==> src/rtl/spi_resp_pkg.sv <==
// Shared types and defaults for the SPI sample responder.
package spi_resp_pkg;

    typedef enum logic [1:0] {
        IDLE  = 2'd0,
        SHIFT = 2'd1,
        DONE  = 2'd2
    } state_t;

    localparam int FRAME_BITS_DEF = 16;

    typedef logic [15:0] sample_t;

    localparam sample_t UNDERRUN_WORD_DEF = 16'h0000;

endpackage

==> src/rtl/spi_resp_fifo.sv <==
// Synchronous sample FIFO: wrap-around pointers plus a separate occupancy count.
module spi_resp_fifo
    import spi_resp_pkg::*;
#(
    parameter int WIDTH = 16,
    parameter int DEPTH = 4
) (
    input  logic                       clk_i,
    input  logic                       rst_n_i,
    input  logic                       push_i,
    input  logic [WIDTH-1:0]           wdata_i,
    input  logic                       pop_i,
    output logic [WIDTH-1:0]           rdata_o,
    output logic                       full_o,
    output logic                       empty_o,
    output logic [$clog2(DEPTH):0]     level_o
);

    localparam int AW = $clog2(DEPTH);
    localparam int LW = AW + 1;

    logic [WIDTH-1:0] mem_q [DEPTH];
    logic [AW-1:0]    wr_ptr_q, rd_ptr_q;
    logic [LW-1:0]    count_q;
    logic             do_push, do_pop;

    assign full_o  = (count_q == LW'(DEPTH));
    assign empty_o = (count_q == '0);
    assign level_o = count_q;
    assign rdata_o = mem_q[rd_ptr_q];

    // A full FIFO refuses the push even when a pop happens in the same cycle.
    assign do_push = push_i & ~full_o;
    assign do_pop  = pop_i & ~empty_o;

    always_ff @(posedge clk_i) begin
        if (do_push) begin
            mem_q[wr_ptr_q] <= wdata_i;
        end
    end

    always_ff @(posedge clk_i or negedge rst_n_i) begin
        if (!rst_n_i) begin
            wr_ptr_q <= '0;
            rd_ptr_q <= '0;
            count_q  <= '0;
        end else begin
            if (do_push) wr_ptr_q <= wr_ptr_q + AW'(1);
            if (do_pop)  rd_ptr_q <= rd_ptr_q + AW'(1);
            case ({do_push, do_pop})
                2'b10:   count_q <= count_q + LW'(1);
                2'b01:   count_q <= count_q - LW'(1);
                default: count_q <= count_q;
            endcase
        end
    end

endmodule

==> src/rtl/spi_sample_responder.sv <==
// SPI responder that shifts one buffered 16-bit sample per CS_b frame, oversampling sclk/CS_b on PCLK.
// Optional counting test pattern source: define SPI_RESP_PATTERN_EN.
module spi_sample_responder
    import spi_resp_pkg::*;
#(
    parameter int                  FRAME_BITS    = FRAME_BITS_DEF,
    parameter int                  FIFO_DEPTH    = 4,
    parameter logic [FRAME_BITS-1:0] UNDERRUN_WORD = FRAME_BITS'(UNDERRUN_WORD_DEF)
) (
    input  logic                          PCLK,
    input  logic                          PRESETn,
    input  logic                          CS_b,
    input  logic                          sclk,
    output logic                          MISO,
    output logic                          MISO_oe,
    input  logic [FRAME_BITS-1:0]         s_data,
    input  logic                          s_valid,
    output logic                          s_ready,
    output logic [$clog2(FIFO_DEPTH):0]   fifo_level,
    input  logic                          clr_status,
`ifdef SPI_RESP_PATTERN_EN
    input  logic                          pattern_mode,
`endif
    output logic                          underrun,
    output logic                          frame_abort
);

    localparam int CW = $clog2(FRAME_BITS);

    logic cs_meta_q, cs_sync_q, cs_hist_q;
    logic sclk_meta_q, sclk_sync_q, sclk_hist_q;
    logic cs_fall, cs_rise, sclk_fall;

    state_t                state_q, state_d;
    logic [FRAME_BITS-1:0] shreg_q, shreg_d;
    logic [CW-1:0]         bit_cnt_q, bit_cnt_d;
    logic                  underrun_q, underrun_d;
    logic                  abort_q, abort_d;
    logic                  set_underrun, set_abort;

    logic                  fifo_pop, fifo_full, fifo_empty;
    logic [FRAME_BITS-1:0] fifo_rdata;

    logic                  use_pattern, pattern_start;
    logic [FRAME_BITS-1:0] pattern_word;

    always_ff @(posedge PCLK or negedge PRESETn) begin
        if (!PRESETn) begin
            cs_meta_q   <= 1'b1;
            cs_sync_q   <= 1'b1;
            cs_hist_q   <= 1'b1;
            sclk_meta_q <= 1'b0;
            sclk_sync_q <= 1'b0;
            sclk_hist_q <= 1'b0;
        end else begin
            cs_meta_q   <= CS_b;
            cs_sync_q   <= cs_meta_q;
            cs_hist_q   <= cs_sync_q;
            sclk_meta_q <= sclk;
            sclk_sync_q <= sclk_meta_q;
            sclk_hist_q <= sclk_sync_q;
        end
    end

    assign cs_fall   =  cs_hist_q & ~cs_sync_q;
    assign cs_rise   = ~cs_hist_q &  cs_sync_q;
    assign sclk_fall =  sclk_hist_q & ~sclk_sync_q;

    spi_resp_fifo #(
        .WIDTH (FRAME_BITS),
        .DEPTH (FIFO_DEPTH)
    ) u_fifo (
        .clk_i   (PCLK),
        .rst_n_i (PRESETn),
        .push_i  (s_valid),
        .wdata_i (s_data),
        .pop_i   (fifo_pop),
        .rdata_o (fifo_rdata),
        .full_o  (fifo_full),
        .empty_o (fifo_empty),
        .level_o (fifo_level)
    );

    assign s_ready = ~fifo_full;

`ifdef SPI_RESP_PATTERN_EN
    sample_t pat_cnt_q;

    always_ff @(posedge PCLK or negedge PRESETn) begin
        if (!PRESETn) begin
            pat_cnt_q <= '0;
        end else if (pattern_start) begin
            pat_cnt_q <= pat_cnt_q + 16'd1;
        end
    end

    assign use_pattern  = pattern_mode;
    assign pattern_word = FRAME_BITS'(pat_cnt_q);
`else
    assign use_pattern  = 1'b0;
    assign pattern_word = '0;
`endif

    always_comb begin
        state_d       = state_q;
        shreg_d       = shreg_q;
        bit_cnt_d     = bit_cnt_q;
        fifo_pop      = 1'b0;
        set_underrun  = 1'b0;
        set_abort     = 1'b0;
        pattern_start = 1'b0;

        // CS_b release ends the frame from any state and outranks a coincident sclk edge.
        if (cs_rise) begin
            state_d = IDLE;
            if (state_q == SHIFT) set_abort = 1'b1;
        end else begin
            case (state_q)
                IDLE: begin
                    if (cs_fall) begin
                        state_d   = SHIFT;
                        bit_cnt_d = '0;
                        if (use_pattern) begin
                            shreg_d       = pattern_word;
                            pattern_start = 1'b1;
                        end else if (fifo_empty) begin
                            shreg_d      = UNDERRUN_WORD;
                            set_underrun = 1'b1;
                        end else begin
                            shreg_d  = fifo_rdata;
                            fifo_pop = 1'b1;
                        end
                    end
                end
                SHIFT: begin
                    if (sclk_fall) begin
                        shreg_d = {shreg_q[FRAME_BITS-2:0], 1'b0};
                        if (bit_cnt_q == CW'(FRAME_BITS - 1)) begin
                            state_d = DONE;
                        end else begin
                            bit_cnt_d = bit_cnt_q + CW'(1);
                        end
                    end
                end
                DONE:    state_d = DONE;
                default: state_d = IDLE;
            endcase
        end

        // Set outranks a coincident clear so no event is lost.
        underrun_d = clr_status ? 1'b0 : underrun_q;
        abort_d    = clr_status ? 1'b0 : abort_q;
        if (set_underrun) underrun_d = 1'b1;
        if (set_abort)    abort_d    = 1'b1;
    end

    always_ff @(posedge PCLK or negedge PRESETn) begin
        if (!PRESETn) begin
            state_q    <= IDLE;
            shreg_q    <= '0;
            bit_cnt_q  <= '0;
            underrun_q <= 1'b0;
            abort_q    <= 1'b0;
        end else begin
            state_q    <= state_d;
            shreg_q    <= shreg_d;
            bit_cnt_q  <= bit_cnt_d;
            underrun_q <= underrun_d;
            abort_q    <= abort_d;
        end
    end

    assign MISO        = (state_q == SHIFT) ? shreg_q[FRAME_BITS-1] : 1'b0;
    assign MISO_oe     = (state_q != IDLE);
    assign underrun    = underrun_q;
    assign frame_abort = abort_q;

endmodule
==> config.mk <==
export PLATFORM = asap7
export DESIGN_NAME = spi_sample_responder
export DESIGN_NICKNAME = d
export VERILOG_FILES = /design/src/rtl/spi_resp_pkg.sv /design/src/rtl/spi_resp_fifo.sv /design/src/rtl/spi_sample_responder.sv
export SDC_FILE = /design/constraint.sdc
export NUM_CORES = 1
export LEC_CHECK = 0
export BUFFER_PORTS_ARGS = -buffer_cell BUFx2_ASAP7_75t_R
export CORE_MARGIN = 1
export CORE_UTILIZATION = 38
export CORNER = TC
export DETAILED_ROUTE_END_ITERATION = 6
export GPL_TIMING_DRIVEN = 0
export SLEW_MARGIN = 20
export SYNTH_ARGS = -nofsm -noshare
export SYNTH_HDL_FRONTEND = slang
export SYNTH_SLANG_ARGS = --single-unit
==> constraint.sdc <==
# times in ps, capacitances in fF
create_clock -name PCLK -period 280 [get_ports PCLK]
set_input_delay 14 -clock PCLK [delete_from_list [all_inputs] [get_ports PCLK]]
set_output_delay 14 -clock PCLK [all_outputs]
set_load 2 [all_outputs]
==> asap7_excerpts/config.mk <==
# Excerpt of asap7/config.mk
# The design's config.mk overrides what is set with ?=.
export DONT_USE_CELLS          = *x1p*_ASAP7* *xp*_ASAP7*
export DONT_USE_CELLS          += SDF* ICG*
export PLACE_DENSITY ?= 0.60
export MIN_ROUTING_LAYER       ?= M2
export MIN_CLK_ROUTING_LAYER   ?= M4
export MAX_ROUTING_LAYER       ?= M7
==> asap7_excerpts/tech.lef <==
# Excerpt of asap7/lef/asap7_tech_1x_201209.lef
LAYER M1
  TYPE ROUTING ;
  DIRECTION VERTICAL ;
  PITCH 0.036 ;
  WIDTH 0.018 ;
END M1
LAYER M2
  TYPE ROUTING ;
  DIRECTION HORIZONTAL ;
  WIDTH 0.018 ;
  PITCH 0.045 0.036 ;
END M2
LAYER M3
  TYPE ROUTING ;
  DIRECTION VERTICAL ;
  PITCH 0.036 ;
  WIDTH 0.018 ;
END M3
LAYER M4
  TYPE ROUTING ;
  DIRECTION HORIZONTAL ;
  PITCH 0.048 ;
  WIDTH 0.024 ;
END M4
LAYER M5
  TYPE ROUTING ;
  DIRECTION VERTICAL ;
  PITCH 0.048 ;
  WIDTH 0.024 ;
END M5
LAYER M6
  TYPE ROUTING ;
  DIRECTION HORIZONTAL ;
  PITCH 0.064 ;
  WIDTH 0.032 ;
END M6
LAYER M7
  TYPE ROUTING ;
  DIRECTION VERTICAL ;
  PITCH 0.064 ;
  WIDTH 0.032 ;
  TYPE ROUTING ;
  DIRECTION VERTICAL ;
END M7
# Excerpt of asap7/lef/asap7sc7p5t_28_R_1x_220121a.lef
SITE asap7sc7p5t
  CLASS CORE ;
  SIZE 0.054 BY 0.270 ;
END asap7sc7p5t
==> asap7_excerpts/setRC.tcl <==
# Excerpt of asap7/setRC.tcl
# Resistance in kohm and capacitance in fF, per um of wire. Final timing uses extracted values instead.
set_layer_rc -layer M2 -resistance 4.62311E-02 -capacitance 1.84542E-01
set_layer_rc -layer M3 -resistance 3.63251E-02 -capacitance 1.53955E-01
set_layer_rc -layer M4 -resistance 2.03083E-02 -capacitance 1.89434E-01
set_layer_rc -layer M5 -resistance 1.93005E-02 -capacitance 1.71593E-01
set_layer_rc -layer M6 -resistance 1.18619E-02 -capacitance 1.76146E-01
set_layer_rc -layer M7 -resistance 1.25311E-02 -capacitance 1.47030E-01
set_wire_rc -signal -resistance 3.23151E-02 -capacitance 1.73323E-01
set_wire_rc -clock -resistance 5.13971E-02 -capacitance 1.44549E-01
==> asap7_excerpts/cells.lib <==
/* Parts of the Liberty data used for synthesis and timing (excerpt, values as in the source). It
   holds, for a selection of cell families, the type with the most total area after synthesis (run
   1). Some cells of the worst setup path after layout (run 1) are included. Delay tables are given
   for some arcs of that path, cut to the rows and columns near its slews and loads. Where several
   tables fit an arc's edges, the slowest sets its delay; tables that set no delay on this path are
   left out. Further tables are examples, with their first few index points only. Units and nominal
   conditions, the same in each file, are given once. Everything else is left out. */
/* asap7/lib/NLDM/asap7sc7p5t_AO_RVT_TT_nldm_211120.lib.gz */
library (asap7sc7p5t_AO_RVT_TT_nldm_211120) {
  delay_model : table_lookup;
  capacitive_load_unit (1,ff);
  leakage_power_unit : "1pW";
  time_unit : "1ps";
  voltage_unit : "1V";
  input_threshold_pct_fall : 50;
  input_threshold_pct_rise : 50;
  nom_temperature : 25;
  nom_voltage : 0.7;
  output_threshold_pct_fall : 50;
  output_threshold_pct_rise : 50;
  slew_lower_threshold_pct_fall : 10;
  slew_lower_threshold_pct_rise : 10;
  slew_upper_threshold_pct_fall : 90;
  slew_upper_threshold_pct_rise : 90;
  operating_conditions (PVT_0P7V_25C) {
    process : 1;
    temperature : 25;
    voltage : 0.7;
  }
  cell (AO21x1_ASAP7_75t_R) {
    area : 0.08748;
    leakage_power () {
      value : 121.333;
    }
    pin (Y) {
      direction : output;
      function : "(A1 * A2) + (B)";
      max_capacitance : 46.08;
    }
    pin (A1) {
      direction : input;
      capacitance : 0.556025;
    }
    pin (A2) {
      direction : input;
      capacitance : 0.57002;
    }
    pin (B) {
      direction : input;
      capacitance : 0.570737;
    }
  }
}
/* asap7/lib/NLDM/asap7sc7p5t_INVBUF_RVT_TT_nldm_220122.lib.gz */
library (asap7sc7p5t_INVBUF_RVT_TT_nldm_211120) {
  lu_table_template (delay_template_7x7_x1) {
    variable_1 : input_net_transition;
    variable_2 : total_output_net_capacitance;
  }
  cell (BUFx3_ASAP7_75t_R) {
    area : 0.08748;
    pin (Y) {
      direction : output;
      function : "A";
      max_capacitance : 92.16;
      timing () {
        related_pin : "A";
        timing_sense : positive_unate;
        timing_type : combinational;
        cell_rise (delay_template_7x7_x1) {
          index_1 ("10, 20, 40");
          index_2 ("2.88, 5.76, 11.52, 23.04");
          values ( \
            "19.5031, 23.7218, 31.6066, 46.9681", \
            "22.7706, 26.961, 34.7612, 50.1283", \
            "28.069, 32.3295, 40.228, 55.5787" \
          );
        }
      }
    }
    pin (A) {
      direction : input;
      capacitance : 0.62959;
    }
  }
  cell (BUFx6f_ASAP7_75t_R) {
    area : 0.1458;
    pin (Y) {
      direction : output;
      function : "A";
      max_capacitance : 184.32;
      timing () {
        related_pin : "A";
        timing_sense : positive_unate;
        timing_type : combinational;
        cell_fall (delay_template_7x7_x1) {
          index_1 ("5, 10, 20, 40");
          index_2 ("5.76, 11.52, 23.04, 46.08");
          values ( \
            "18.1043, 21.8641, 28.5753, 41.4033", \
            "19.9362, 23.7036, 30.4251, 43.2495", \
            "23.4789, 27.2467, 33.9522, 46.7578", \
            "29.6023, 33.501, 40.2615, 53.0502" \
          );
        }
      }
    }
    pin (A) {
      direction : input;
      capacitance : 1.20287;
    }
  }
  cell (INVx1_ASAP7_75t_R) {
    area : 0.04374;
    pin (Y) {
      direction : output;
      function : "!A";
      max_capacitance : 46.08;
      timing () {
        related_pin : "A";
        timing_sense : negative_unate;
        timing_type : combinational;
        cell_fall (delay_template_7x7_x1) {
          index_1 ("20, 40");
          index_2 ("0.72, 1.44, 2.88");
          values ( \
            "10.1061, 13.3743, 18.4017", \
            "13.269, 17.8226, 24.5832" \
          );
        }
      }
    }
    pin (A) {
      direction : input;
      capacitance : 0.619928;
    }
  }
}
/* asap7/lib/NLDM/asap7sc7p5t_OA_RVT_TT_nldm_211120.lib.gz */
library (asap7sc7p5t_OA_RVT_TT_nldm_211120) {
  lu_table_template (delay_template_7x7_x1) {
    variable_1 : input_net_transition;
    variable_2 : total_output_net_capacitance;
  }
  cell (OA211x2_ASAP7_75t_R) {
    area : 0.11664;
    leakage_power () {
      value : 158.446;
    }
    pin (Y) {
      direction : output;
      function : "(A1 * B * C) + (A2 * B * C)";
      max_capacitance : 92.16;
    }
    pin (A1) {
      direction : input;
      capacitance : 0.488092;
    }
    pin (A2) {
      direction : input;
      capacitance : 0.516908;
    }
    pin (B) {
      direction : input;
      capacitance : 0.393812;
    }
    pin (C) {
      direction : input;
      capacitance : 0.404454;
    }
  }
  cell (OAI21x1_ASAP7_75t_R) {
    area : 0.11664;
    pin (Y) {
      direction : output;
      function : "(!A1 * !A2) + (!B)";
      max_capacitance : 46.08;
      timing () {
        related_pin : "B";
        timing_sense : negative_unate;
        timing_type : combinational;
        when : "(!A1 * A2)";
        cell_rise (delay_template_7x7_x1) {
          index_1 ("10, 20, 40");
          index_2 ("0.72, 1.44");
          values ( \
            "7.60253, 9.22537", \
            "10.0604, 12.2765", \
            "13.3827, 16.5399" \
          );
        }
      }
    }
    pin (A1) {
      direction : input;
      capacitance : 1.1124;
    }
    pin (A2) {
      direction : input;
      capacitance : 0.952497;
    }
    pin (B) {
      direction : input;
      capacitance : 1.25069;
    }
  }
}
/* asap7/lib/NLDM/asap7sc7p5t_SEQ_RVT_TT_nldm_220123.lib */
library (asap7sc7p5t_SEQ_RVT_TT_nldm_220123) {
  lu_table_template (delay_template_7x7) {
    variable_1 : input_net_transition;
    variable_2 : total_output_net_capacitance;
  }
  power_lut_template (passive_power_template_7x1) {
    variable_1 : input_transition_time;
  }
  cell (DFFASRHQNx1_ASAP7_75t_R) {
    area : 0.37908;
    pin (QN) {
      direction : output;
      function : "IQN";
      max_capacitance : 46.08;
      timing () {
        related_pin : "CLK";
        timing_sense : non_unate;
        timing_type : rising_edge;
        cell_rise (delay_template_7x7) {
          index_1 ("20, 40, 80");
          index_2 ("0.72, 1.44");
          values ( \
            "56.3661, 61.5683", \
            "61.9452, 67.1315", \
            "69.8395, 75.034" \
          );
        }
      }
    }
    pin (CLK) {
      direction : input;
      capacitance : 0.462899;
    }
    pin (D) {
      direction : input;
      capacitance : 0.561679;
    }
    pin (RESETN) {
      direction : input;
      capacitance : 0.73979;
    }
    pin (SETN) {
      direction : input;
      capacitance : 1.07945;
    }
    ff (IQN,IQNN) {
      clear : "!SETN";
      clocked_on : "CLK";
      next_state : "!D";
      preset : "!RESETN";
    }
  }
  cell (DFFHQNx1_ASAP7_75t_R) {
    area : 0.2916;
    leakage_power () {
      value : 229.737;
    }
    pin (QN) {
      direction : output;
      function : "IQN";
      max_capacitance : 46.08;
    }
    pin (CLK) {
      direction : input;
      capacitance : 0.474736;
      internal_power () {
        when : "(!D * !QN)";
        fall_power (passive_power_template_7x1) {
          index_1 ("5, 10, 20");
          values ( \
            "0.573837, 0.570405, 0.564506" \
          );
        }
      }
    }
    pin (D) {
      direction : input;
      capacitance : 0.558822;
    }
    ff (IQN,IQNN) {
      clocked_on : "CLK";
      next_state : "!D";
    }
  }
}
/* asap7/lib/NLDM/asap7sc7p5t_SIMPLE_RVT_TT_nldm_211120.lib.gz */
library (asap7sc7p5t_SIMPLE_RVT_TT_nldm_211120) {
  lu_table_template (delay_template_7x7_x1) {
    variable_1 : input_net_transition;
    variable_2 : total_output_net_capacitance;
  }
  cell (NOR2x1_ASAP7_75t_R) {
    area : 0.08748;
    leakage_power () {
      value : 82.0628;
    }
    pin (Y) {
      direction : output;
      function : "(!A * !B)";
      max_capacitance : 46.08;
    }
    pin (A) {
      direction : input;
      capacitance : 1.00136;
    }
    pin (B) {
      direction : input;
      capacitance : 1.01718;
    }
  }
  cell (OR4x1_ASAP7_75t_R) {
    area : 0.10206;
    pin (Y) {
      direction : output;
      function : "(A) + (B) + (C) + (D)";
      max_capacitance : 46.08;
      timing () {
        related_pin : "B";
        timing_sense : positive_unate;
        timing_type : combinational;
        cell_fall (delay_template_7x7_x1) {
          index_1 ("5, 10, 20");
          index_2 ("0.72, 1.44, 2.88");
          values ( \
            "34.338, 38.4063, 45.0185", \
            "35.3552, 39.434, 46.0291", \
            "37.5363, 41.6042, 48.1986" \
          );
        }
      }
    }
    pin (A) {
      direction : input;
      capacitance : 0.596175;
    }
    pin (B) {
      direction : input;
      capacitance : 0.551855;
    }
    pin (C) {
      direction : input;
      capacitance : 0.547777;
    }
    pin (D) {
      direction : input;
      capacitance : 0.567232;
    }
  }
}
* Cells and area after synthesis (run 1), for the excerpt's cell types
** Cells by type
- DFFHQNx1 :: count 64, area 18.662 um^2
- DFFASRHQNx1 :: count 37, area 14.026 um^2
- AO21x1 :: count 68, area 5.949 um^2
- NOR2x1 :: count 65, area 5.686 um^2
- OA211x2 :: count 35, area 4.082 um^2
- INVx1 :: count 52, area 2.274 um^2
- OAI21x1 :: count 18, area 2.100 um^2
- OR4x1 :: count 9, area 0.919 um^2
- BUFx3 :: count 8, area 0.700 um^2
- BUFx6f :: count 4, area 0.583 um^2
- other types (20) :: count 121, area 12.466 um^2
- total :: count 481, area 67.447 um^2

* Worst setup path after layout (run 1), arc by arc
Loads are pin plus wire capacitance. Wire resistance can move a delay away from a plain table lookup.
** Launch
- Path type :: flip-flop to flip-flop
- Launch clock arrival :: 66.5 ps
** Arcs
- DFFASRHQNx1 :: timing arc CLK -> QN, edges rise -> rise, input wire delay 0.0 ps, input slew 28.5 ps, output load 0.66 fF, cell delay 58.3 ps
- BUFx3 :: timing arc A -> Y, edges rise -> rise, input wire delay 0.0 ps, input slew 18.0 ps, output load 5.80 fF, cell delay 26.0 ps
- INVx1 :: timing arc A -> Y, edges rise -> fall, input wire delay 0.8 ps, input slew 22.0 ps, output load 1.40 fF, cell delay 13.6 ps
- OR4x1 :: timing arc B -> Y, edges fall -> fall, input wire delay 0.1 ps, input slew 14.8 ps, output load 2.84 fF, cell delay 46.8 ps
- OA21x2 :: timing arc A2 -> Y, edges fall -> fall, input wire delay 0.2 ps, input slew 29.2 ps, output load 1.94 fF, cell delay 32.2 ps
- BUFx6f :: timing arc A -> Y, edges fall -> fall, input wire delay 0.1 ps, input slew 13.4 ps, output load 12.18 fF, cell delay 23.9 ps
- OR4x1 :: timing arc D -> Y, edges fall -> fall, input wire delay 1.4 ps, input slew 20.8 ps, output load 1.33 fF, cell delay 43.1 ps
- OAI21x1 :: timing arc B -> Y, edges fall -> rise, input wire delay 0.1 ps, input slew 19.0 ps, output load 0.69 fF, cell delay 9.7 ps
** At the end point
- Data arrival time :: 322.9 ps
- Required time :: 327.3 ps
- Path slack :: 4.4 ps

==> impl_results.md, run 1 <==
- Status: complete, no violations
- Height of the die: about 15 um
- Area grow syn2layout: 20.1%
- Clock power frac: 0.137
- Setup Crit Path Kind: reg2reg
- Crit end category: flop
- Input/output buffers: 29
- Total CTS buffers: 9
- Beginning of the worst hold path: s_data[11]
- Routed Antenna Nets: 0
- Largest net degree at the start of global routing: 35
- Worst Hold Margin: ~3.3 ps
- Logic gate share of total power: 0.431
- Core area: approximately 180 um^2
- DRC: 0
- Worst vdd ir: around 0.0055 V
- Root Buffer: BUFx4
- Cell Rows: 49
- Full die area: ~230 um^2
- Via count: about 4700
- Sink Count: between 100 and 150
- CP arrival: 323 ps
- Gr ovfl total: 0
- TritonCTS clock tree: done
- Internal cell power: 1.37 mW
- R2r startpoint: state_q[1]$_DFFE_PN0P_
- Worst Setup SP: state_q[1]$_DFFE_PN0P_
- Critical path peak fanout: 10
- Final min period: approximately 280 ps
- Clock Latency Late Sink: ~67 ps
- Unrepaired setup endpoints after global routing: no
- Slew HR: 0.521
- Htree depth: 3
- Slew Viols, Final: 0
- Placed cell count: between 600 and 700
- Share of the yosys chip area belonging to registers: 0.485
- Critical path data required time: between 300 and 400 ps
- Switch share: 0.355
- Placed wire-length estimate: about 940 um
- Final-report hold violation count: 0
- Synth warn: 1
- DRT Pass-1 Iters: 3
- Antenna diodes: 0
- I/O pin total: 30
- # fillers: 934
- Total track usage: 0.0751
- Cell count after synthesis: 481
- Initial core utilization: 0.384
- Synthesized area: 67.4 um^2
- DR WL/cell: around 1.9 um
- Clock Tree Buf Depth: 2
- Final RePlAce weighted congestion: between 0.5 and 0.6
- Most common cell after layout, fill and taps aside: BUFx2
- Netlist cell types: 30
- Worst-Margin Slew: about 150 ps
- Final wirelength: 1.36 mm
- Power Dens Cells: 26200 nW/um^2
- Leak pwr: 59.8 nW
- Commonest cells after routing, fill and taps aside: BUFx2 (99), AO21x1 (68), NOR2x1 (65)
- Worst Clk Skew: about 4.6 ps
- Non-filler cells, final: about 720
- Final net count: 641
- Hold Path Class: in2reg
- Clock-pin slew on the worst setup and hold paths: about 29 ps
- Fmax: 3.63 GHz
- Critical path launch point type: flop
- Fraction of layout cells with a size suffix above 1: 0.338
- Die X: between 15 and 20 um
- Max Cap Viol: 0
- Tcrit/Tclk final: 0.984
- Syn Area/Cell: approximately 0.14 um^2
- Setup violators final: 0
- Synth Register Bits: roughly 100
- Sequential share of power: 0.433
- First-pass GRT wire length: about 2.2 mm
- Vias in the first global route: between 4000 and 5000
- P_sw: 0.754 mW
- Vias per inst: 6.47
- 1st-iter DRT viols: 78
timing repair:
| item | in CTS | in global routing |
|---|---|---|
| pin swaps | 0 | 2 |
| resized for setup | 3 | 2 |
| hold buffers | 52 | 3 |
| setup buffers | 3 | 4 |
| hold endpoints to repair | 105 | 7 |
| setup endpoints to repair | 21 | 47 |
logic make-up after synthesis:
group                  count (synthesis)  synth area share
AO/OA/AOI/OAI                        164             0.258
AND/OR/NAND/NOR                      128             0.171
flip-flops                           101             0.485
buffers and inverters                 82            0.0733
XOR/XNOR                               5            0.0119
other                                  1          0.000649
per-layer routing:
metal | wire (um) | part of all wire | track usage | vias up
M6 | 0 | 0 | 0 | 0
M5 | 30 | 0.022 | 0.0217 | 0
M7 | 0 | 0 | 0 | -
M1 | - | - | - | 1853
M4 | 73 | 0.054 | 0.0152 | 34
M3 | 688 | 0.51 | 0.155 | 164
M2 | 569 | 0.42 | 0.173 | 2617
critical path, stage by stage (launching register included):
cell and delay [ps]:
DFFASRHQNx1 58, BUFx3 26, INVx1 14, OR4x1 47, OA21x2 32, BUFx6f 24, OR4x1 43, OAI21x1 10
path summary, 6_finish.rpt:
path / end / cells past startpoint / slack, ps
min in group asynchronous: cs_hist_q$_DFF_PN1_ / 6 / 15
hold reg to reg: sclk_sync_q$_DFF_PN0_ / 1 / 46
setup / recovery: bit_cnt_q[1]$_DFFE_PN0P_ / 7 / 4
setup reg to reg: bit_cnt_q[1]$_DFFE_PN0P_ / 7 / 4
hold / removal: u_fifo.mem_q[2][11]$_DFFE_PP_ / 4 / 3
max in group asynchronous: shreg_q[4]$_DFFE_PN0P_ / 6 / 193
synth_stat cells, drive strengths merged:
library cell / number / area, um^2
NAND2: 37 / 3.35
AOI22: 15 / 2.19
BUF: 29 / 2.61
NOR2: 65 / 5.69
OA22: 1 / 0.146
AO21: 68 / 5.95
AND3: 7 / 0.627
OR2: 2 / 0.175
XNOR2: 5 / 0.802
DFFASRHQN: 37 / 14.0
OR4: 9 / 0.919
AND2: 3 / 0.321
OAI22: 4 / 0.583
INV: 53 / 2.33
OR3: 3 / 0.277
OAI21: 18 / 2.10
OA211: 35 / 4.08
TIEHI: 1 / 0.0437
DFFHQN: 64 / 18.7
AOI21: 1 / 0.117
OA21: 22 / 2.25
AND4: 2 / 0.204
through the flow:
stage          total power, mW  TNS, ps  cell area (um^2)   util  worst slack (ps)
6_report                  2.13        0              81.0  0.461              4.36
5_1_grt                   2.20        0              81.0  0.461              1.27
4_1_cts                   2.12        0              80.4  0.457              2.90
3_5_place_dp              1.82    -55.1              74.0  0.421             -8.88
3_3_place_gp              1.81    -60.1              74.0  0.421             -8.68
2_1_floorplan             1.69        0              69.0      -              2.97
layout make-up:
| cell class | instances | area, um^2 | share of cell area |
|---|---|---|---|
| Buffer | 29 | 2.70 | 0.0333 |
| Clock buffer | 15 | 2.17 | 0.0268 |
| Clock inverter | 1 | 0.0729 | 0.000900 |
| Inverter | 53 | 2.36 | 0.0292 |
| Multi-Input combinational cell | 297 | 29.8 | 0.368 |
| Sequential cell | 101 | 32.7 | 0.404 |
| Tap cell | 98 | 2.86 | 0.0353 |
| Tie cell | 37 | 1.62 | 0.0200 |
| Timing Repair Buffer | 91 | 6.74 | 0.0832 |
sequential cells by signal (all words and copies together), names as in the netlist, 2 cells and up:
signal,flops
bit_cnt_q,4
shreg_q,16
state_q,2
u_fifo.level_o,3
u_fifo.mem_q,64
u_fifo.rd_ptr_q,2
u_fifo.wr_ptr_q,2
power groups by stage:
stage | logic (mW) | registers (mW) | clock network (mW)
floorplan | 0.767 | 0.922 | 0
global placement | 0.878 | 0.937 | 0
detailed placement | 0.885 | 0.940 | 0
CTS | 0.908 | 0.920 | 0.295
global route | 0.963 | 0.934 | 0.305
finish | 0.915 | 0.919 | 0.291
Power figures use the tool's default switching activity.
==> run 2, diff against run 1 <==
--- a/config.mk
+++ b/config.mk
@@ -14,4 +14,6 @@
 export SLEW_MARGIN = 20
 export SYNTH_ARGS = -nofsm -noshare
 export SYNTH_HDL_FRONTEND = slang
+export SYNTH_HIERARCHICAL = 1
+export SYNTH_MINIMUM_KEEP_SIZE = 0
 export SYNTH_SLANG_ARGS = --single-unit
==> run 2 against run 1 <==
Effect of this change:
- area after synthesis rose by 11%
- design area rose by 12%
- fmax fell by 1.3%
- total power rose by 17%
- synthesized cell count rose by 16%
- largest cell class is now multi-input combinational cells
- highest routed layer unchanged
- clock-buffer cell count fell by 1
- clock skew rose by 0.85 ps
- register-to-register slack got worse by 4 ps
- critical path depth fell by 1
- flip-flop and latch count did not move
==> impl_results.md, run 2 <==
- Status: complete, no violations
- CP arrival: 342 ps (+19 ps)
- Placed Area: 81.9 um^2 (+11%)
- Wire length on M3: 761 um (+11%)
- Total track usage: 0.0755 (+0.000371)
- Worst Hold Margin: 3.78 ps (+0.447 ps)
- Number of flip-flops under the largest register name: 64 (unchanged)
- DRT Pass-1 Iters: 4 (+1)
- Core area: 193 um^2 (+9.6%)
- Placed wire-length estimate: 1.08 mm (+15%)
- Largest net degree at the start of global routing: 35 (unchanged)
- Commonest cells after routing, fill and taps aside: BUFx2 (99), AO21x1 (93), INVx1 (66)
- # fillers: 978 (+4.7%)
- Async S/R FF share, synth: 0.366 (unchanged)
- Share of the yosys chip area belonging to registers: 0.435 (-0.0493)
- Setup Crit Path Kind: reg2reg
- Critical path launch point type: flop
- Via count: 5413 (+16%)
- 1st-iter DRT viols: 146 (+87%)
- Worst-Margin Slew: 156 ps (+2.46 ps)
- Setup violators final: 0 (unchanged)
- TritonCTS clock tree: done
- CP max-delay cell: DFFASRHQNx1
- Gr ovfl total: 0 (unchanged)
- Sink Count: 101 (unchanged)
- Clock Tree Buf Depth: 2 (unchanged)
- Routed Antenna Nets: 0 (unchanged)
- Height of the die: 16.1 um (+4.8%)
- Vias per inst: 6.61 (+2.2%)
- Max Cap Viol: 0 (unchanged)
- Area grow syn2layout: 21.0%
- Final RePlAce weighted congestion: 0.563 (+2.0%)
- Worst vdd ir: 0.00567 V (+2.7%)
- Post-synth top cells: AO21x1 (93), INVx1 (70), DFFHQNx1 (64), NOR2x1 (52), OA21x2 (39)
- Top_reg_cell synth: DFFHQNx1
- Vias in the first global route: 5068 (+14%)
- Final min period: 279 ps (+3.69 ps)
- Tcrit/Tclk final: 0.998 (+0.0132)
- Delay-heaviest family, CP: compound AO/OA/AOI/OAI gates
- Worst Path Buf+Inv: 1 (-2)
- Unrepaired setup endpoints after global routing: yes
- Total CTS buffers: 9 (unchanged)
- I/O pin total: 30 (unchanged)
- Top cells by area, synth: DFFHQNx1 (25%), DFFASRHQNx1 (19%), AO21x1 (11%), NOR2x1 (6.1%), OA211x2 (5.6%)
- Clock-pin slew on the worst setup and hold paths: 31 ps (+2 ps)
- DR WL/cell: 1.93 um (+2.5%)
- Registers with the most flip-flops: u_fifo/mem_q: 64 flops, shreg_q: 16 flops, bit_cnt_q: 4 flops
- Syn Area/Cell: 0.135 um^2 (-3.9%)
- Biggest register: u_fifo/mem_q
- Full die area: 258 um^2 (+9.8%)
- Most common cell after layout, fill and taps aside: BUFx2
- Count leader, synth: AO21x1
- Synthesized area: 75.1 um^2 (+11%)
- Area leader, netlist: DFFHQNx1
- Synth Register Bits: 101 (unchanged)
- Slew Viols, Final: 0 (unchanged)
- Cell Rows: 51 (+4.1%)
- First-pass GRT wire length: 2.50 mm (+15%)
- Crit end category: flop
- Power Dens Cells: 27300 nW/um^2 (+4.0%)
- Fraction of layout cells with a size suffix above 1: 0.410 (+0.0719)
- Fmax: 3.58 GHz (-1.3%)
- Htree depth: 3 (unchanged)
- Input/output buffers: 29 (unchanged)
- Die X: 16.1 um (+4.8%)
- Worst Clk Skew: 5.41 ps (+0.847 ps)
- Initial core utilization: 0.390 (+0.00611)
- Final instance area: 90.8 um^2 (+12%)
- Root Buffer: BUFx4
- Antenna diodes: 0 (unchanged)
- Final net count: 734 (+15%)
- Top-area cell type share of the netlist area: 0.249 (-0.0282)
- Cell count after synthesis: 557 (+16%)
- Fin util: 0.472 (+0.0108)
- M4 routed WL: 106 um (+45%)
- FF+latch area: 32.7 um^2 (unchanged)
- Clock Latency Late Sink: 67 ps (about the same)
- Hold Path Class: in2reg
- Area of the multi-input gates: 35.0 um^2 (+18%)
- Critical path data required time: 342 ps (+15 ps)
- Final-report hold violation count: 0 (unchanged)
- Setup tns final: 0 ps (unchanged)
- Critical path peak fanout: 10 (unchanged)
- Synth warn: 33 (+32)
- Leak pwr: 70.7 nW (+18%)
- CP Cell Sequence: BUFx2 -> OA211x2 -> AO21x1 -> OA211x2 -> AO21x1 -> OA21x2
- DRC: 0 (unchanged)
- Final wirelength: 1.58 mm (+16%)
- WL M2: 671 um (+18%)
- Netlist cell types: 32 (+6.7%)
- CP max stage delay: 77 ps (+18 ps)
- Slew HR: 0.513 (-0.00769)
[run 2: tightest hold or removal path: stages]
cell	delay, ps
BUFx2	15
BUFx2	17
BUFx2	21
AO21x1	22
[run 2: path summary, 6_finish.rpt]
path / startpoint / endpoint / slack (ps) / depth (start not counted)
worst min-delay path: s_data[8] / u_fifo/mem_q[2][8]$_DFFE_PP_ / 4 / 4
min in group asynchronous: PRESETn / cs_hist_q$_DFF_PN1_ / 18 / 6
worst max-delay path: u_fifo/rd_ptr_q[1]$_DFFE_PN0P_ / shreg_q[1]$_DFFE_PN0P_ / 0.7 / 6
worst min register to register: cs_meta_q$_DFF_PN1_ / cs_sync_q$_DFF_PN1_ / 45 / 1
max in group asynchronous: PRESETn / u_fifo/level_o[1]$_DFFE_PN0P_ / 193 / 6
worst max register to register: u_fifo/rd_ptr_q[1]$_DFFE_PN0P_ / shreg_q[1]$_DFFE_PN0P_ / 0.7 / 6
[run 2: cells by family after synthesis]
family | count (synthesis) | synth area share
AOI/OAI and AO/OA | 204 | 0.299
and+or+nand+nor | 131 | 0.156
buffers and inverters | 114 | 0.0979
DFF | 101 | 0.435
xor gates and xnor gates | 5 | 0.0107
other | 2 | 0.00117
[run 2: layout make-up]
cell class | count | share of cell area
Multi-Input combinational cell | 340 | 0.386
Sequential cell | 101 | 0.360
Tap cell | 102 | 0.0328
Clock buffer | 14 | 0.0250
Timing Repair Buffer | 110 | 0.0923
Clock inverter | 2 | 0.00209
Buffer | 40 | 0.0480
Tie cell | 37 | 0.0178
Inverter | 73 | 0.0364
[run 2: layer usage]
metal  global-route usage  share of wire  up-vias
M1                      -              -     2135
M2                  0.182           0.42     3004
M3                  0.149           0.48      244
M4                 0.0128          0.067       30
M5                 0.0245          0.028        0
M6                      0              0        0
M7                      0              0        -
[run 2: timing repair]
| action | 4_1_cts | 5_1_grt |
|---|---|---|
| setup buffers | 12 | 9 |
| endpoints found under the setup margin | 21 | 18 |
| hold buffers | 54 | 6 |
| hold endpoints to repair | 104 | 10 |
| pin swaps | 0 | 2 |
| resized for setup | 11 | 5 |
[run 2: through the flow]
| stage | setup WS (ps) | total power [mW] | cells |
|---|---|---|---|
| after floorplan | -4.25 | 1.95 | 592 |
| after global placement | -20.3 | 2.10 | 723 |
| final | 0.675 | 2.48 | 819 |
| after detailed placement | -24.1 | 2.11 | 723 |
| after CTS | 0.166 | 2.48 | 805 |
| after global routing | -2.42 | 2.57 | 819 |
[run 2: power by group]
| part | switching, mW | internal [mW] |
|---|---|---|
| clock | 0.148 | 0.166 |
| combinational | 0.572 | 0.709 |
| sequential | 0.125 | 0.758 |
